**config.mk**
```make
export PLATFORM = asap7
export DESIGN_NAME = munch_sequencer
export DESIGN_NICKNAME = d
export VERILOG_FILES = /design/src/rtl/munch_pkg.sv /design/src/rtl/munch_frame_div.sv /design/src/rtl/munch_sequencer.sv
export SDC_FILE = /design/constraint.sdc
export NUM_CORES = 1
export LEC_CHECK = 0
export BUFFER_PORTS_ARGS = -buffer_cell BUFx2_ASAP7_75t_R
export CAP_MARGIN = 20
export CORE_MARGIN = 1
export CORE_UTILIZATION = 60
export CORNER = TC
export DETAILED_ROUTE_END_ITERATION = 16
export MAX_ROUTING_LAYER = M5
export PLACE_DENSITY = 0.81
export SKIP_CTS_REPAIR_TIMING = 1
export SYNTH_ARGS = -nofsm -noshare
export SYNTH_HDL_FRONTEND = slang
export SYNTH_SLANG_ARGS = --single-unit
```
**constraint.sdc**
```tcl
# times in ps, capacitances in fF
create_clock -name clk -period 1045 [get_ports clk]
set_input_delay 52.25 -clock clk [delete_from_list [all_inputs] [get_ports clk]]
set_output_delay 52.25 -clock clk [all_outputs]
set_load 3 [all_outputs]
```
**src/rtl/munch_pkg.sv**
```systemverilog
// Shared types and constants for the munch animation sequencer:
// FSM state encoding, config register map and reset defaults.
package munch_pkg;

    typedef enum logic [1:0] {
        ST_IDLE  = 2'd0,
        ST_RUN   = 2'd1,
        ST_PAUSE = 2'd2
    } munch_state_e;

    localparam logic [1:0] ADDR_SPEED = 2'd0;
    localparam logic [1:0] ADDR_STEP  = 2'd1;
    localparam logic [1:0] ADDR_MASK  = 2'd2;
    localparam logic [1:0] ADDR_CTRL  = 2'd3;

    localparam logic [7:0] RST_SPEED = 8'd0;
    localparam logic [7:0] RST_STEP  = 8'd1;
    localparam logic [7:0] RST_MASK  = 8'hFF;
    localparam logic [4:0] RST_CTRL  = 5'd0;

    localparam int CTRL_W      = 5;
    localparam int CTRL_DIR    = 0;
    localparam int CTRL_BOUNCE = 1;

    function automatic logic [2:0] ctrl_color(input logic [CTRL_W-1:0] ctrl);
        return ctrl[4:2];
    endfunction

endpackage

```
**src/rtl/munch_frame_div.sv**
```systemverilog
// Frame prescaler: counts qualifying frame pulses and ticks once every speed+1 of them.
module munch_frame_div
    import munch_pkg::*;
#(
    parameter int T_W = 8
) (
    input  logic           clk,
    input  logic           rst,
    input  logic           count_en,
    input  logic           clear,
    input  logic [T_W-1:0] speed,
    output logic           tick
);

    logic [T_W-1:0] count_r;
    logic           hit_s;

    // >= keeps the counter bounded if speed is lowered below the current count
    assign hit_s = (count_r >= speed);
    assign tick  = count_en && hit_s;

    // frame counter, cleared on RUN entry and held whenever not enabled
    always_ff @(posedge clk or posedge rst) begin
        if (rst) begin
            count_r <= '0;
        end else if (clear) begin
            count_r <= '0;
        end else if (count_en) begin
            count_r <= hit_s ? '0 : count_r + {{(T_W-1){1'b0}}, 1'b1};
        end else begin
            count_r <= count_r;
        end
    end

endmodule

```
**src/rtl/munch_sequencer.sv**
```systemverilog
// Munch animation sequencer: shadowed config, run/pause FSM and threshold stepping.
// Optional bounce mode is compiled in with the MUNCH_BOUNCE_EN macro.
module munch_sequencer
    import munch_pkg::*;
#(
    parameter int T_W = 8
) (
    input  logic           clk,
    input  logic           rst,
    input  logic           frame_start,
    input  logic           run,
    input  logic           step,
    input  logic           cfg_valid,
    output logic           cfg_ready,
    input  logic [1:0]     cfg_addr,
    input  logic [7:0]     cfg_data,
    output logic [T_W-1:0] t,
    output logic [7:0]     xor_mask,
    output logic [2:0]     color_idx,
    output logic           update,
    output logic [1:0]     state
);

    munch_state_e    state_r, state_next_s;
    logic            cfg_ready_r;
    logic            wr_s;

    logic [T_W-1:0]  speed_sh_r, step_sh_r, speed_act_r, step_act_r;
    logic [7:0]      mask_sh_r, mask_act_r;
    logic [CTRL_W-1:0] ctrl_sh_r, ctrl_act_r, ctrl_act_next_s;

    logic [T_W-1:0]  t_r, t_next_s;
    logic [2:0]      color_r, color_next_s;
    logic            update_r;
    logic            step_latch_r, step_latch_next_s;

    logic            div_tick_s, div_clear_s, div_en_s;
    logic [T_W-1:0]  step_eff_s, sum_s, diff_s, wrap_t_s;
    logic            carry_s, borrow_s, wrap_hit_s, dir_down_s;
    logic            advance_s, color_inc_s, flip_s;
    logic            unused_s;

    assign wr_s     = cfg_valid && cfg_ready_r;
    assign unused_s = ctrl_act_r[CTRL_BOUNCE];

    // ready drops for exactly one cycle after each accepted write
    always_ff @(posedge clk or posedge rst) begin
        if (rst) begin
            cfg_ready_r <= 1'b0;
        end else begin
            cfg_ready_r <= !wr_s;
        end
    end

    // shadow registers take host writes
    always_ff @(posedge clk or posedge rst) begin
        if (rst) begin
            speed_sh_r <= T_W'(RST_SPEED);
            step_sh_r  <= T_W'(RST_STEP);
            mask_sh_r  <= RST_MASK;
            ctrl_sh_r  <= RST_CTRL;
        end else if (wr_s) begin
            case (cfg_addr)
                ADDR_SPEED: speed_sh_r <= T_W'(cfg_data);
                ADDR_STEP:  step_sh_r  <= T_W'(cfg_data);
                ADDR_MASK:  mask_sh_r  <= cfg_data;
                ADDR_CTRL:  ctrl_sh_r  <= cfg_data[CTRL_W-1:0];
                default:    mask_sh_r  <= mask_sh_r;
            endcase
        end
    end

    // active config copies shadow at frame start; same-edge shadow writes wait a frame
    always_ff @(posedge clk or posedge rst) begin
        if (rst) begin
            speed_act_r <= T_W'(RST_SPEED);
            step_act_r  <= T_W'(RST_STEP);
            mask_act_r  <= RST_MASK;
            ctrl_act_r  <= RST_CTRL;
        end else if (frame_start) begin
            speed_act_r <= speed_sh_r;
            step_act_r  <= step_sh_r;
            mask_act_r  <= mask_sh_r;
            ctrl_act_r  <= ctrl_act_next_s;
        end
    end

    // FSM next state: moves only on frame start
    always_comb begin
        state_next_s = state_r;
        if (frame_start) begin
            case (state_r)
                ST_IDLE:  state_next_s = run ? ST_RUN : ST_IDLE;
                ST_RUN:   state_next_s = run ? ST_RUN : ST_PAUSE;
                ST_PAUSE: state_next_s = run ? ST_RUN : ST_PAUSE;
                default:  state_next_s = ST_IDLE;
            endcase
        end else begin
            state_next_s = state_r;
        end
    end

    assign div_en_s    = frame_start && (state_r == ST_RUN);
    assign div_clear_s = frame_start && (state_next_s == ST_RUN) && (state_r != ST_RUN);

    munch_frame_div #(.T_W(T_W)) u_frame_div (
        .clk      (clk),
        .rst      (rst),
        .count_en (div_en_s),
        .clear    (div_clear_s),
        .speed    (speed_act_r),
        .tick     (div_tick_s)
    );

    // pause-mode step latch: collapses any number of pulses into one advance
    always_comb begin
        step_latch_next_s = 1'b0;
        if (state_r == ST_PAUSE) begin
            step_latch_next_s = frame_start ? 1'b0 : (step_latch_r || step);
        end else begin
            step_latch_next_s = 1'b0;
        end
    end

    // advance arithmetic, using the config that was active before this edge
    always_comb begin
        step_eff_s = (step_act_r == '0) ? {{(T_W-1){1'b0}}, 1'b1} : step_act_r;
        {carry_s, sum_s} = {1'b0, t_r} + {1'b0, step_eff_s};
        diff_s     = t_r - step_eff_s;
        borrow_s   = (t_r < step_eff_s);
        dir_down_s = ctrl_act_r[CTRL_DIR];
        wrap_t_s   = dir_down_s ? diff_s : sum_s;
        wrap_hit_s = dir_down_s ? borrow_s : carry_s;
        advance_s  = frame_start &&
                     (div_tick_s || ((state_r == ST_PAUSE) && (step_latch_r || step)));
    end

    // next threshold, wrap/flip detection and colour stepping
    always_comb begin
        t_next_s     = t_r;
        color_inc_s  = 1'b0;
        flip_s       = 1'b0;
        if (advance_s) begin
`ifdef MUNCH_BOUNCE_EN
            if (ctrl_act_r[CTRL_BOUNCE]) begin
                if (!dir_down_s) begin
                    t_next_s = carry_s ? '1 : sum_s;
                    flip_s   = carry_s;
                end else begin
                    t_next_s = borrow_s ? '0 : diff_s;
                    flip_s   = borrow_s;
                end
                color_inc_s = flip_s;
            end else begin
                t_next_s    = wrap_t_s;
                color_inc_s = wrap_hit_s;
            end
`else
            t_next_s    = wrap_t_s;
            color_inc_s = wrap_hit_s;
`endif
        end else begin
            t_next_s = t_r;
        end

        ctrl_act_next_s = ctrl_sh_r;
        if (flip_s) begin
            ctrl_act_next_s[CTRL_DIR] = ~dir_down_s;
        end else begin
            ctrl_act_next_s[CTRL_DIR] = ctrl_sh_r[CTRL_DIR];
        end

        color_next_s = color_r;
        if (frame_start && (ctrl_color(ctrl_sh_r) != ctrl_color(ctrl_act_r))) begin
            color_next_s = ctrl_color(ctrl_sh_r);
        end else if (color_inc_s) begin
            color_next_s = color_r + 3'd1;
        end else begin
            color_next_s = color_r;
        end
    end

    // state, threshold, colour and update pulse registers
    always_ff @(posedge clk or posedge rst) begin
        if (rst) begin
            state_r      <= ST_IDLE;
            t_r          <= '0;
            color_r      <= 3'd0;
            update_r     <= 1'b0;
            step_latch_r <= 1'b0;
        end else begin
            state_r      <= state_next_s;
            t_r          <= t_next_s;
            color_r      <= color_next_s;
            update_r     <= (t_next_s != t_r);
            step_latch_r <= step_latch_next_s;
        end
    end

    assign cfg_ready = cfg_ready_r;
    assign t         = t_r;
    assign xor_mask  = mask_act_r;
    assign color_idx = color_r;
    assign update    = update_r;
    assign state     = state_r;

endmodule

```
**asap7_excerpts/config.mk**
```make
# Excerpt of asap7/config.mk
# A value set with ?= is a default, which the design's own settings replace.
export DONT_USE_CELLS          = *x1p*_ASAP7* *xp*_ASAP7*
export DONT_USE_CELLS          += SDF* ICG*
export IO_PLACER_H             ?= M4
export IO_PLACER_V             ?= M5
export PLACE_DENSITY ?= 0.60
export MIN_ROUTING_LAYER       ?= M2
export MIN_CLK_ROUTING_LAYER   ?= M4
export MAX_ROUTING_LAYER       ?= M7
```
**asap7_excerpts/tech.lef**
```lef
# Excerpt of asap7/lef/asap7_tech_1x_201209.lef
LAYER M1
  TYPE ROUTING ;
  DIRECTION VERTICAL ;
  PITCH 0.036 ;
  WIDTH 0.018 ;
END M1
LAYER M2
  TYPE ROUTING ;
  DIRECTION HORIZONTAL ;
  WIDTH 0.018 ;
  PITCH 0.045 0.036 ;
END M2
LAYER M3
  TYPE ROUTING ;
  DIRECTION VERTICAL ;
  PITCH 0.036 ;
  WIDTH 0.018 ;
END M3
LAYER M4
  TYPE ROUTING ;
  DIRECTION HORIZONTAL ;
  PITCH 0.048 ;
  WIDTH 0.024 ;
END M4
LAYER M5
  TYPE ROUTING ;
  DIRECTION VERTICAL ;
  PITCH 0.048 ;
  WIDTH 0.024 ;
END M5
LAYER M6
  TYPE ROUTING ;
  DIRECTION HORIZONTAL ;
  PITCH 0.064 ;
  WIDTH 0.032 ;
END M6
LAYER M7
  TYPE ROUTING ;
  DIRECTION VERTICAL ;
  PITCH 0.064 ;
  WIDTH 0.032 ;
  TYPE ROUTING ;
  DIRECTION VERTICAL ;
END M7
# Excerpt of asap7/lef/asap7sc7p5t_28_R_1x_220121a.lef
SITE asap7sc7p5t
  CLASS CORE ;
  SIZE 0.054 BY 0.270 ;
END asap7sc7p5t
```
**asap7_excerpts/setRC.tcl**
```tcl
# Excerpt of asap7/setRC.tcl
# kohm/um and fF/um, for estimates until the routed wires are extracted.
set_layer_rc -layer M2 -resistance 4.62311E-02 -capacitance 1.84542E-01
set_layer_rc -layer M3 -resistance 3.63251E-02 -capacitance 1.53955E-01
set_layer_rc -layer M4 -resistance 2.03083E-02 -capacitance 1.89434E-01
set_layer_rc -layer M5 -resistance 1.93005E-02 -capacitance 1.71593E-01
set_layer_rc -layer M6 -resistance 1.18619E-02 -capacitance 1.76146E-01
set_layer_rc -layer M7 -resistance 1.25311E-02 -capacitance 1.47030E-01
set_wire_rc -signal -resistance 3.23151E-02 -capacitance 1.73323E-01
set_wire_rc -clock -resistance 5.13971E-02 -capacitance 1.44549E-01
```
**asap7_excerpts/cells.lib**
```liberty
/* Excerpt of the cell library that the flow read, with its values unchanged. It holds, for a
   selection of cell families, the type with the most instances after synthesis of the first run. It
   also covers part of the worst setup path after synthesis of the first run. Some of that path's
   arcs have their delay table, in full. Of an arc's conditions, only those that set its delay on
   the path are kept. All files have the units and conditions of the first. Everything else is left
   out. */
/* asap7/lib/NLDM/asap7sc7p5t_AO_RVT_TT_nldm_211120.lib.gz */
library (asap7sc7p5t_AO_RVT_TT_nldm_211120) {
  delay_model : table_lookup;
  capacitive_load_unit (1,ff);
  leakage_power_unit : "1pW";
  time_unit : "1ps";
  voltage_unit : "1V";
  input_threshold_pct_fall : 50;
  input_threshold_pct_rise : 50;
  nom_temperature : 25;
  nom_voltage : 0.7;
  output_threshold_pct_fall : 50;
  output_threshold_pct_rise : 50;
  slew_lower_threshold_pct_fall : 10;
  slew_lower_threshold_pct_rise : 10;
  slew_upper_threshold_pct_fall : 90;
  slew_upper_threshold_pct_rise : 90;
  operating_conditions (PVT_0P7V_25C) {
    process : 1;
    temperature : 25;
    voltage : 0.7;
  }
  lu_table_template (delay_template_7x7_x1) {
    variable_1 : input_net_transition;
    variable_2 : total_output_net_capacitance;
  }
  cell (AOI221x1_ASAP7_75t_R) {
    area : 0.20412;
    pin (Y) {
      direction : output;
      function : "(!A1 * !B1 * !C) + (!A1 * !B2 * !C) + (!A2 * !B1 * !C) + (!A2 * !B2 * !C)";
      timing () {
        related_pin : "B2";
        timing_sense : negative_unate;
        timing_type : combinational;
        when : "(A1 * !A2 * B1 * !C)";
        cell_fall (delay_template_7x7_x1) {
          index_1 ("5, 10, 20, 40, 80, 160, 320");
          index_2 ("0.72, 1.44, 2.88, 5.76, 11.52, 23.04, 46.08");
          values ( \
            "13.0416, 17.2863, 25.6448, 42.1036, 74.8126, 140.161, 270.842", \
            "14.1674, 18.4624, 26.8321, 43.2944, 76.0328, 141.383, 272.072", \
            "16.4151, 20.7544, 29.1513, 45.6613, 78.4369, 143.738, 274.399", \
            "20.1523, 25.0185, 33.9939, 50.5304, 83.3415, 148.42, 279.168", \
            "25.9029, 31.728, 42.0406, 60.0161, 92.7977, 157.767, 288.974", \
            "34.419, 41.8087, 54.5423, 75.8691, 111.736, 178.093, 308.233", \
            "46.5788, 56.3325, 72.5368, 99.7574, 143.16, 216.27, 346.348" \
          );
        }
      }
    }
    pin (A1) {
      direction : input;
      capacitance : 0.882277;
    }
    pin (A2) {
      direction : input;
      capacitance : 0.835462;
    }
    pin (B1) {
      direction : input;
      capacitance : 0.88196;
    }
    pin (B2) {
      direction : input;
      capacitance : 0.841105;
    }
    pin (C) {
      direction : input;
      capacitance : 0.869254;
    }
  }
}
/* asap7/lib/NLDM/asap7sc7p5t_INVBUF_RVT_TT_nldm_220122.lib.gz */
library (asap7sc7p5t_INVBUF_RVT_TT_nldm_211120) {
  cell (INVx1_ASAP7_75t_R) {
    area : 0.04374;
    leakage_power () {
      value : 51.1588;
    }
    pin (Y) {
      direction : output;
      function : "!A";
    }
    pin (A) {
      direction : input;
      capacitance : 0.619928;
    }
  }
}
/* asap7/lib/NLDM/asap7sc7p5t_OA_RVT_TT_nldm_211120.lib.gz */
library (asap7sc7p5t_OA_RVT_TT_nldm_211120) {
  cell (OA21x2_ASAP7_75t_R) {
    area : 0.10206;
    leakage_power () {
      value : 177.822;
    }
    pin (Y) {
      direction : output;
      function : "(A1 * B) + (A2 * B)";
    }
    pin (A1) {
      direction : input;
      capacitance : 0.554684;
    }
    pin (A2) {
      direction : input;
      capacitance : 0.584891;
    }
    pin (B) {
      direction : input;
      capacitance : 0.572654;
    }
  }
}
/* asap7/lib/NLDM/asap7sc7p5t_SEQ_RVT_TT_nldm_220123.lib */
library (asap7sc7p5t_SEQ_RVT_TT_nldm_220123) {
  cell (DFFASRHQNx1_ASAP7_75t_R) {
    area : 0.37908;
    leakage_power () {
      value : 288.555;
    }
    pin (QN) {
      direction : output;
      function : "IQN";
    }
    pin (CLK) {
      direction : input;
      capacitance : 0.462899;
    }
    pin (D) {
      direction : input;
      capacitance : 0.561679;
    }
    pin (RESETN) {
      direction : input;
      capacitance : 0.73979;
    }
    pin (SETN) {
      direction : input;
      capacitance : 1.07945;
    }
    ff (IQN,IQNN) {
      clear : "!SETN";
      clocked_on : "CLK";
      next_state : "!D";
      preset : "!RESETN";
    }
  }
}
/* asap7/lib/NLDM/asap7sc7p5t_SIMPLE_RVT_TT_nldm_211120.lib.gz */
library (asap7sc7p5t_SIMPLE_RVT_TT_nldm_211120) {
  lu_table_template (delay_template_7x7_x1) {
    variable_1 : input_net_transition;
    variable_2 : total_output_net_capacitance;
  }
  cell (FAx1_ASAP7_75t_R) {
    area : 0.20412;
    pin (CON) {
      direction : output;
      function : "(!A * !B) + (!A * !CI) + (!B * !CI)";
      timing () {
        related_pin : "CI";
        timing_sense : negative_unate;
        timing_type : combinational;
        when : "(A * !B)";
        cell_fall (delay_template_7x7_x1) {
          index_1 ("5, 10, 20, 40, 80, 160, 320");
          index_2 ("0.72, 1.44, 2.88, 5.76, 11.52, 23.04, 46.08");
          values ( \
            "14.1164, 18.3907, 26.7797, 43.4338, 76.6163, 142.876, 275.386", \
            "15.781, 20.0678, 28.4641, 45.1133, 78.242, 144.532, 277.067", \
            "18.8853, 23.1991, 31.6901, 48.2413, 81.5051, 147.708, 280.161", \
            "24.4416, 29.6789, 38.1638, 54.9147, 88.1026, 154.165, 286.558", \
            "31.9266, 38.7484, 50.0536, 68.5818, 101.608, 168.002, 300.428", \
            "41.321, 50.6733, 65.5858, 90.7151, 128.481, 194.464, 326.891", \
            "53.2781, 65.7191, 86.0098, 119.375, 171.071, 249.173, 382.006" \
          );
        }
      }
    }
    pin (SN) {
      direction : output;
      function : "(A * B * !CI) + (A * !B * CI) + (!A * B * CI) + (!A * !B * !CI)";
    }
    pin (A) {
      direction : input;
      capacitance : 1.82696;
    }
    pin (B) {
      direction : input;
      capacitance : 1.99671;
    }
    pin (CI) {
      direction : input;
      capacitance : 1.49446;
    }
  }
  cell (NAND2x1_ASAP7_75t_R) {
    area : 0.08748;
    leakage_power () {
      value : 91.2355;
    }
    pin (Y) {
      direction : output;
      function : "(!A) + (!B)";
    }
    pin (A) {
      direction : input;
      capacitance : 0.990183;
    }
    pin (B) {
      direction : input;
      capacitance : 0.990331;
    }
  }
}
```
Word-level counts from Yosys, hierarchy flattened
Cells that the tools add are included.

operators by class
  reduce and logical (&&, ||, !) cells = 21
  equal/unequal tests = 9
  add/sub/neg operators = 4
  $lt $le $gt $ge = 2
  muxes and demuxes = 16

operators with widths
  cell                   number
  $mux W8                6
  $add A8 B8 Y9          1
  $add A8 B1 Y8 const B  1
  $ge A8 B8 Y1           1
  $logic_and A1 B1 Y1    8
  $logic_not A8 Y1       1
  $lt A8 B8 Y1           1
  $ne A8 B8 Y1           1
  $reduce_and A2 Y1      4
  $sub A8 B8 Y8          1
  $eq A2 B1 Y1 const B   3
  $eq A2 B2 Y1 const B   3
  $mux W3                2
  $mux W1                5
  $logic_not A2 Y1       2
  $mux W2                2
  $pmux W2 S2            1
  $reduce_bool A2 Y1     2
  $add A3 B1 Y3 const B  1
  $ne A3 B3 Y1           1
  $logic_or A1 B1 Y1     2
  $ne A2 B1 Y1 const B   1
  $reduce_or A2 Y1       1
  $logic_not A1 Y1       1

storage, ports and cells
  bits of input ports = 16
  output and inout port bits = 23
  word-level logic and storage cells = 67
  register bits = 82

Logic depth before layout (Yosys ltp)
Gate-level depths: netlist of the first run.

  word-level depth = 8
  depth in mapped cells = 12
  mapped depth without buffers = 11

Hierarchy
Synthesis of the first run repeated with hierarchy kept, for this count alone.

second synthesis, totals
  cell total of the unflattened synthesis = 460
  area total of the unflattened synthesis = 67.097 um^2

modules (own cells, without submodules)
  module           area an instance (um^2)  cells each  seq. area each (um^2)  times used
  munch_sequencer  59.253                   407         27.294                 1
  munch_frame_div  7.844                    53          3.033                  1

Least setup slack after synthesis of the first run
Ideal clock, no wire load.

  path type = register to register
  start = register step_act_r[2]
  end = register color_r[1], in the netlist color_idx[1]
  library setup time = 8.5 ps
  buffers on the path = 0
  arrival = 392.1 ps
  required time = 1,036.5 ps
  stages on the path, launching flop included = 12
  clock period less this slack = 400.6 ps
  setup slack = 644.4 ps
  cell sequence = DFFASRHQNx1 AND3x1 AO21x1 AND2x2 FAx1 INVx1 MAJx2 AOI221x1 OR5x1 AND3x1 AO221x1 OA211x2

between the ends
  longest elaborated chain between the ends = 6
  elaborated cells between the ends (all ways) = 7
  classes of those cells = 1 x add/sub; 1 x order compare; 3 x mux; 2 x reduce/logical

ends and longest elaborated chain
  element                                        line                                            source
  start: declaration                             munch_sequencer.sv:28                           logic [T_W-1:0] speed_sh_r, step_sh_r, speed_act_r, step_act_r;
  start signal: assignment                       munch_sequencer.sv:77                           step_act_r <= T_W'(RST_STEP);
  start signal: assignment                       munch_sequencer.sv:82                           step_act_r <= step_sh_r;
  $logic_not A8 Y1                               munch_sequencer.sv:127                          step_eff_s = (step_act_r == '0) ? {{(T_W-1){1'b0}}, 1'b1} : step_act_r;
  $mux W8 (*)                                    munch_sequencer.sv:127
  $add A8 B8 Y9 or $lt A8 B8 Y1 (tied branches)  munch_sequencer.sv:128, munch_sequencer.sv:130
  $mux W1 (*)                                    munch_sequencer.sv:133                          wrap_hit_s = dir_down_s ? borrow_s : carry_s;
  $mux W1 (*)                                    munch_sequencer.sv:143                          if (advance_s) begin
  $reduce_bool A2 Y1 (no line) (*)               n/a
  end signal: assignment                         munch_sequencer.sv:194                          color_r <= color_next_s;
  end: declaration                               munch_sequencer.sv:33                           logic [2:0] color_r, color_next_s;

Every way passes the cells marked *; elsewhere a longest branch is shown, timed or not.
A chain may end at the register's enable or synchronous reset.

Worst setup path after layout of the first run
  start = register step_act_r[6]
  end = register color_r[1], in the netlist color_idx[1]

The elaborated chain is that of the path after synthesis.

Cells and area after synthesis of the first run, for the excerpt's cell types
cells by type
  library cell                   number  area of all instances (um^2)
  DFFASRHQNx1                    80      30.326
  NAND2x1                        73      6.386
  OA21x2                         61      6.226
  INVx1                          37      1.618
  AOI221x1                       2       0.408
  FAx1                           2       0.408
  types not in the excerpt (35)  211     23.138
  all cells                      466     68.511

Slew, load and delay along the worst setup path after synthesis of the first run
Ideal clock, no wire load.

start of the path
  path type = register to register
  launch clock arrival = 0.0 ps

arc by arc
  library cell  arc        edge in and out  slew at the input (ps)  load capacitance (fF)  cell delay (ps)  arrival at the output (ps)
  DFFASRHQNx1   CLK -> QN  rise -> rise     0.0                     5.55                   76.4             76.4
  AND3x1        C -> Y     rise -> rise     61.5                    1.53                   35.6             112.0
  AO21x1        A2 -> Y    rise -> rise     20.5                    2.42                   28.7             140.7
  AND2x2        B -> Y     rise -> rise     25.4                    1.49                   25.6             166.3
  FAx1          CI -> CON  rise -> fall     12.9                    1.19                   19.5             185.8
  INVx1         A -> Y     fall -> rise     34.9                    0.96                   16.2             202.0
  MAJx2         C -> Y     rise -> rise     18.1                    1.79                   27.3             229.3
  AOI221x1      B2 -> Y    rise -> fall     14.5                    1.61                   20.5             249.8
  OR5x1         D -> Y     fall -> fall     34.8                    1.88                   57.2             307.0
  AND3x1        A -> Y     fall -> fall     24.9                    1.55                   23.2             330.2
  AO221x1       B1 -> Y    fall -> fall     13.8                    0.39                   27.5             357.7
  OA211x2       B -> Y     fall -> fall     10.0                    0.56                   34.4             392.1

end of the path
  arrival = 392.1 ps
  required time = 1,036.5 ps
  setup slack = 644.4 ps

==> results of run 1 <==
[final cells by class]
class | instances | area (um2) | area share
flip-flops and latches | 80 | 30.3 | 0.397
multi-input cells | 311 | 33.5 | 0.438
clock buffers | 11 | 1.20 | 0.0156
inverters | 48 | 2.30 | 0.0301
tie cells | 80 | 3.50 | 0.0458
clock inverters | 4 | 0.350 | 0.00458
well taps | 78 | 2.27 | 0.0298
repair buffers | 41 | 3.02 | 0.0395
[cells in the mapped netlist, drive strengths merged, types with 2 or more instances]
master	number
AND2	26
AND3	10
AND4	2
AO21	18
AO22	9
AO221	7
AO32	2
AOI21	8
AOI211	3
AOI221	2
BUF	26
DFFASRHQN	80
FA	2
INV	48
MAJ	6
NAND2	73
NAND3	2
NOR2	4
OA21	61
OA211	7
OA22	3
OAI21	9
OR2	9
OR3	15
OR4	2
OR5	3
XNOR2	15
XOR2	7
[cells by family (layout without fill, tap and decap cells)]
family,count (synthesis),after routing
xor+xnor,22,22
compound gates,133,133
fa+ha+maj,8,8
buf+inv,74,104
flops,80,80
other cells,1,80
simple gates,148,148
[worst max-delay path by stage]
| stage | start | endpoint | depth (start not counted) |
|---|---|---|---|
| detailed placement | frame_start | t[7] | 8 |
| CTS | step_act_r[6] | color_idx[1] | 11 |
| global route | step_act_r[6] | color_idx[1] | 11 |
| finish | step_act_r[6] | color_idx[1] | 11 |
| floorplan | step_act_r[2] | color_idx[1] | 11 |
| global placement | frame_start | t[7] | 8 |
[worst max-delay path: stages, from the launching register on]
cell and delay [ps]:
DFFASRHQNx1 104, AND4x1 48, AO21x1 31, AND2x2 27
FAx1 20, INVx1 17, MAJx2 28, AOI221x1 24
OR5x1 62, AND3x1 25, AO221x1 29, OA211x2 35
[registers in the layout (all words and copies together) (netlist names), 2 cells and up]
register / cells
mask_sh_r: 8
speed_act_r: 8
speed_sh_r: 8
step_act_r: 8
step_sh_r: 8
t: 8
u_frame_div.count_r: 8
xor_mask: 8
ctrl_act_next_s: 4
ctrl_act_r: 4
color_idx: 3
state: 2
[where the power goes]
part | total (uW) | switching [uW] | leakage, uW | internal, uW
clock | 53.7 | 31.4 | 0.00186 | 22.3
sequential | 135 | 27.2 | 0.0148 | 108
combinational | 157 | 76.3 | 0.0334 | 80.7
[per-stage QoR]
stage	hold slack (ps)	total power, uW	cell area (um2)
after floorplan	53.2	276	72.0
after global placement	58.4	292	74.8
after detailed placement	58.9	294	74.8
after CTS	-1.41	347	76.4
after global routing	9.17	359	76.4
final	12.5	346	76.4
[metal layers]
layer	routed length, um	track usage	vias up	share of wire
M4	98	0.0216	24	0.086
M2	444	0.214	2500	0.39
M1	-	-	1687	-
M3	577	0.182	280	0.51
M5	19	0.0218	0	0.017
M6	0	-	0	0
M7	0	-	-	0
==> impl_results.md, run 1 <==
* Outcome: finished clean
* Worst Setup Slack post-DPL at 581 ps
* Worst rel slew slack at 0.365
* Clock buffer count from CTS at 9
* Pre-antenna DRT Iters at 3
* XOR/XNOR Fraction of Synth Area at 0.0524
* Slew Viols, Final at 0
* Root Buffer: BUFx4
* Crit Path Class: reg -> reg
* Reg2reg path depth at 11
* Rows at 39
* Simple-gate share of the synthesized area at 0.198
* Worst-path fanout max at 11
* Adder-cell share of the synthesized area at 0.0175
* Fraction of layout cells with a size suffix above 1 at 0.351
* Synthesized area per cell at 0.147 um2
* Final ANT Viol Nets at 0
* Area grow syn2layout at 11.6%
* Die footprint at ~160 um2
* R2r endpoint: color_idx[1]
* DRC Markers at 0
* Most frequent cells in the layout: DFFASRHQNx1 (80), TIEHIx1 (80), NAND2x1 (73)
* Max frequency at approximately 2.2 GHz
* IO Count at 39
* Final std cells w/o fill at 653
* Synth Warn # at 1
* R2r setup slk at 586 ps
* Final setup fails at 0
* Cells on Worst Hold Path at 2
* Clock sink count at 80
* Area share of the largest cell type after synthesis at 0.443
* Final min period at 459 ps
* Top cell type by total area after synthesis: DFFASRHQNx1
* Post-synthesis compound-gate area fraction at 0.220
* WL per Instance at 1.75 um
* Fillers at 593
* Overall routing resource usage at 0.117
* Fin nets at 589
* DRT iter0 DRCs at 125
* CTS H-tree depth at 3
* Post-Syn Area at about 70 um2
* Synth cell types at 41
* CP startpoint kind: flip-flop
* Synth Flop Type: DFFASRHQNx1
* CTS tree: done
* Clock Path Buffers at 2
* Vias at 4,491
* Final wirelength at 1140 um
* Port bufs at 38
* Max cap viols at 0
* Worst vdd ir at 2.76 mV
* Crit end category: flip-flop
* Worst setup margin at 586 ps
* Finished Core Util at 0.682
* Sequential element share of the synthesized area at 0.443
* Mapped Cells at 466
* Via/cell ratio at 6.88
* Hold EP: mask_sh_r[1]
* Fin crit share at 0.440
* Gr ovfl total at 0
* First-pass GRT wire length at 1920 um
* Post-synth ARST share at 1.00
* WP data arrival at ~520 ps
* Worst-Skew Late Latency at 64 ps
* Worst slew pin tran at 203 ps
* Detail Placement HPWL at approximately 860 um
* Largest net degree at the start of global routing at 63
* RSZ-0062 raised after global routing: no
* Setup tns final at 0 ps
* Number of global-route vias before repair at 4,196
* Top cells by area, synth: DFFASRHQNx1 (44%), NAND2x1 (9.3%), OA21x2 (9.1%), AND2x2 (3.2%), XNOR2x2 (2.6%)
* Cell total after placement at 637
* Largest family of logic cells by synthesized area: compound AO/OA/AOI/OAI gates
* Worst clock skew at 4.07 ps
* FF-to-FF Start: step_act_r[6]
* Pwr per Cell Area at 4530 mW/mm2
* Count of state elements after synthesis at 80
* Hold Vio Cnt, Final at 0
* Die height at ~13 um
* Initial Util at 0.612
* Worst hold start: cfg_data[1]
* Type of the most critical hold path: in -> reg
* # diodes at 0
* LEAKAGE at 0.0501 uW
* Die X at 12.7 um
* GPL Wtd Cong at 0.634
* CP Data Required Time at about 1100 ps
* Clock Pin Slew Worst Setup and Hold Paths at 25 ps
* Core area at 112 um2
No activity file was read; power rests on OpenSTA's default activity.
==> inputs of run 2 (changes only) <==
clock period = 440 ps   (was 1045 ps; I/O delays follow)
==> impl_results.md, run 2 (synthesis gave the netlist of run 1 again) <==
* Die height at 12.7 um
* Worst path max stage delay at 76 ps
* GPL Wtd Cong at 0.631
* CP startpoint kind: flip-flop
* Initial Util at 0.612
* IO Count at 39
* Cells along the critical path: AND3x1 > AO21x1 > AND2x2 > FAx1 > INVx1 > MAJx2 > AOI221x1 > OR5x1 > AND3x1 > AO221x1 > OA211x2
* WP data arrival at 475 ps
* # diodes at 0
* CP bufs+invs at 1
* Overall power at 842 uW
* Gr ovfl total at 0
* Rows at 39
* Worst clock skew at 4.98 ps
* Pwr per Cell Area at between 10,000 and 15,000 mW/mm2
* Type of the most critical hold path: in -> reg
* Via/cell ratio at 6.72
* LEAKAGE at about 0.053 uW
* Family with the most delay on the worst path: simple AND/OR/NAND/NOR gates
* Worst hold slack at 2.69 ps
* Setup tns final at 0 ps
* Most frequent cells in the layout: DFFASRHQNx1 (80), TIEHIx1 (80), NAND2x1 (73)
* Fillers at 568
* WL per Instance at 1.73 um
* Clock Pin Slew Worst Setup and Hold Paths at 25 ps
* Hold Vio Cnt, Final at 0
* Root Buffer: BUFx4
* CP Data Required Time at 497 ps
* Final wirelength at 1180 um
* Final std cells w/o fill at 681
* Placed cell area at 75.6 um2
* Final ANT Viol Nets at 0
* Clock Path Buffers at 2
* Vias at 4,573
* Detail Placement HPWL at 877 um
* Worst vdd ir at 6.60 mV
* Clock buffer count from CTS at 9
* CTS H-tree depth at 3
* Cell total after placement at 645
* Worst rel slew slack at 0.350
* Largest net degree at the start of global routing at 62
* Max frequency at 2.39 GHz
* Worst-Skew Late Latency at roughly 64 ps
* Fin crit share at 0.950
* Number of global-route vias before repair at 4,092
* Final setup fails at 0
* Area grow syn2layout at 15.0%
* Die X at 12.7 um
* Worst slew pin tran at 208 ps
* Clock sink count at 80
* DRC Markers at 0
* DRT iter0 DRCs at 104
* Pre-antenna DRT Iters at 4
* CP max-delay cell: DFFASRHQNx1
* Worst-path fanout max at 5
* Port bufs at 38
* CTS tree: done
* Max cap viols at 0
* Crit Path Class: reg -> reg
* CP most frequent cell: AND3x1
* Outcome: finished clean
* Final min period at between 400 and 500 ps
* RSZ-0062 raised after global routing: no
* First-pass GRT wire length at 1920 um
* Fin nets at ~620
* Die footprint at 161 um2
* Overall routing resource usage at 0.117
* Crit end category: flip-flop
* Fraction of layout cells with a size suffix above 1 at 0.381
* Slew Viols, Final at 0
* Post-route cell area at a little under 80 um2
* Core area at 112 um2
==> run 2: cell types whose count changed in the layout (fill, tap and decap cells not counted), sizes merged <==
cell / change
BUF: +29
INV: -1
==> run 2: power breakdown <==
group / internal [uW] / total [uW] / switching, uW
Clock: 63.8 / 138 / 74.6
Combinational: 198 / 392 / 194
Sequential: 256 / 311 / 54.9
==> run 2: tightest hold or removal path, cell delays in order <==
cell,delay (ps)
BUFx2,15
BUFx2,22
OA21x2,25
==> run 2: final timing paths <==
kind / startpoint / endpoint / slack [ps] / cells past startpoint
worst min-delay path: cfg_data[4] / mask_sh_r[4] / 3 / 3
worst max-delay path: step_act_r[1] / color_idx[2] / 22 / 11
max in group asynchronous: rst / step_act_r[0] / 299 / 4
min in group asynchronous: rst / t[6] / 7 / 3
worst max register to register: step_act_r[1] / color_idx[2] / 22 / 11
worst min register to register: ctrl_act_r[3] / ctrl_act_r[3] / 58 / 1
==> run 2: per-layer routing <==
| layer | vias up | track usage | wire, um |
|---|---|---|---|
| M1 | 1739 | - | - |
| M2 | 2567 | 0.216 | 456 |
| M3 | 244 | 0.184 | 613 |
| M4 | 23 | 0.0164 | 91 |
| M5 | 0 | 0.0221 | 20 |
| M6 | 0 | - | 0 |
| M7 | - | - | 0 |
==> run 2: layout make-up <==
type	instances	area, um2	share of cell area
multi-input cells	311	33.5	0.425
flip-flops and latches	80	30.3	0.385
inverters	48	2.30	0.0292
well taps	78	2.27	0.0289
tie cells	80	3.50	0.0444
clock buffers	13	1.47	0.0187
clock inverters	3	0.277	0.00352
repair buffers	68	5.16	0.0655
==> run 2: per-stage QoR <==
step / util / setup slack [ps]
detailed placement: 0.675 / 27.9
CTS: 0.690 / 22.2
global placement: 0.675 / 36.6
floorplan: - / 39.4
global route: 0.703 / 6.92
finish: 0.703 / 22.0
==> inputs of run 3 (changes only) <==
PLACE_DENSITY = 0.83   (was 0.81)
SKIP_LAST_GASP = 1   (was default)
==> impl_results.md, run 3 (synthesis gave the netlist of run 1 again) <==
* CTS tree: done
* Clock buffer count from CTS at 9
* Post-route cell area at 79.1 um2
* IO Count at 39
* Die X at 12.7 um
* DR WL M3 at about 630 um
* Crit end category: flip-flop
* Clock Pin Slew Worst Setup and Hold Paths at approximately 26 ps
* Root Buffer: BUFx4
* Reg2reg path depth at 11
* Die height at between 10 and 15 um
* WL per Instance at 1.75 um
* Clock Path Buffers at 2
* Hold EP: step_sh_r[2]
* Type of the most critical hold path: in -> reg
* Setup tns final at 0 ps
* Worst-Skew Late Latency at 64 ps
* Slew Viols, Final at 0
* # diodes at 0
* Routed length on M2 at 442 um
* Pwr per Cell Area at 10,600 mW/mm2
* Register Area at 30.3 um2
* Final ANT Viol Nets at 0
* Hold Vio Cnt, Final at 0
* CP startpoint kind: flip-flop
* Fraction of layout cells with a size suffix above 1 at 0.386
* Die footprint at 161 um2
* CTS H-tree depth at 3
* Initial Util at 0.612
* Pre-antenna DRT Iters at 4
* Worst slew pin tran at 196 ps
* Core area at 112 um2
* Fin nets at 621
* RSZ-0062 raised after global routing: no
* Worst path max stage delay at 64 ps
* Area grow syn2layout at 15.5%
* DRT iter0 DRCs at 79
* Most frequent cells in the layout: DFFASRHQNx1 (80), TIEHIx1 (80), NAND2x1 (73)
* Worst clock skew at 4.50 ps
* Clock sink count at 80
* CP Data Required Time at 497 ps
* Via/cell ratio at 6.69
* Family with the most delay on the worst path: simple AND/OR/NAND/NOR gates
* Final setup fails at 0
* Rows at 39
* R2r endpoint: color_idx[1]
* Worst-path fanout max at 4
* Area occupied by multi-input gates at about 33 um2
* Worst vdd ir at 5.85 mV
* Worst rel slew slack at 0.387
* Number of global-route vias before repair at roughly 4,200
* Cells on Worst Hold Path at 3
* Routed M4 length at 101 um
* GPL Wtd Cong at 0.568
* CP max-delay cell: DFFASRHQNx1
* Fin crit share at 0.941
* Detail Placement HPWL at 879 um
* CP bufs+invs at 1
* FF-to-FF Start: step_act_r[3]
* Gr ovfl total at 0
* Final wirelength at approximately 1200 um
* Cells along the critical path: AND4x1 > AO21x1 > AND2x2 > FAx1 > INVx1 > MAJx2 > AOI221x1 > OR5x1 > AND3x1 > AO221x1 > OA211x2
* Worst hold start: cfg_data[2]
* Vias at between 4,000 and 5,000
* Crit Path Class: reg -> reg
* Max frequency at 2.42 GHz
* Overall routing resource usage at 0.119
* WP data arrival at 471 ps
* R2r setup slk at about 26 ps
* Final min period at 414 ps
* Max cap viols at 0
* Placed cell area at 75.7 um2
* Fillers at 579
* First-pass GRT wire length at 1950 um
* Largest net degree at the start of global routing at between 60 and 70
* LEAKAGE at between 0.05 and 0.06 uW
* Port bufs at 38
* DRC Markers at 0
* Outcome: finished clean
-- run 3: changes by cell type in the layout (fill, tap and decap cells not counted) --
cell,change
INVx3,+1
BUFx10,-1
BUFx8,+1
BUFx2,+2
BUFx6f,+1
INVx5,+1
INVx6,-1
-- run 3: worst max path at each step --
stage	from	endpoint	slack (ps)	cells past startpoint
floorplan	step_act_r[2]	color_idx[1]	39	11
global placement	step_act_r[6]	color_idx[1]	47	11
detailed placement	step_act_r[3]	color_idx[1]	37	11
CTS	step_act_r[3]	color_idx[1]	30	11
global route	step_act_r[3]	color_idx[2]	16	11
finish	step_act_r[3]	color_idx[1]	26	11
-- run 3: power by group --
part	internal [uW]	switching (uW)
Combinational	200	196
Clock	58.2	74.7
Sequential	256	53.7
Total	514	324
-- run 3: cell type report --
class	instances	area share
clock buffer	11	0.0164
tie	80	0.0442
tap	78	0.0288
multi-input combinational	311	0.423
timing repair buffer	73	0.0708
clock inverter	4	0.00424
sequential	80	0.383
inverter	48	0.0291
-- run 3: worst register-to-register path, stage by stage, from the launching register on --
cell and delay [ps]:
DFFASRHQNx1 64, AND4x1 41, AO21x1 32, AND2x2 28, FAx1 21, INVx1 17, MAJx2 28, AOI221x1 24
OR5x1 62, AND3x1 26, AO221x1 30, OA211x2 35
-- run 3: per-stage QoR --
stage	total power, uW	cells	setup slack [ps]	utilization	hold slack [ps]
after floorplan	656	545	39.4	-	23.0
after global placement	699	646	46.6	0.676	39.5
after detailed placement	706	646	37.4	0.676	41.1
after CTS	835	661	30.0	0.690	-31.1
after global routing	867	685	15.9	0.706	0.901
final	838	685	26.0	0.706	4.11
-- run 3: per-layer routing --
metal	GRT usage	share of wire
M6	-	0
M2	0.215	0.37
M5	0.0243	0.018
M7	-	0
M3	0.187	0.53
M4	0.0221	0.084
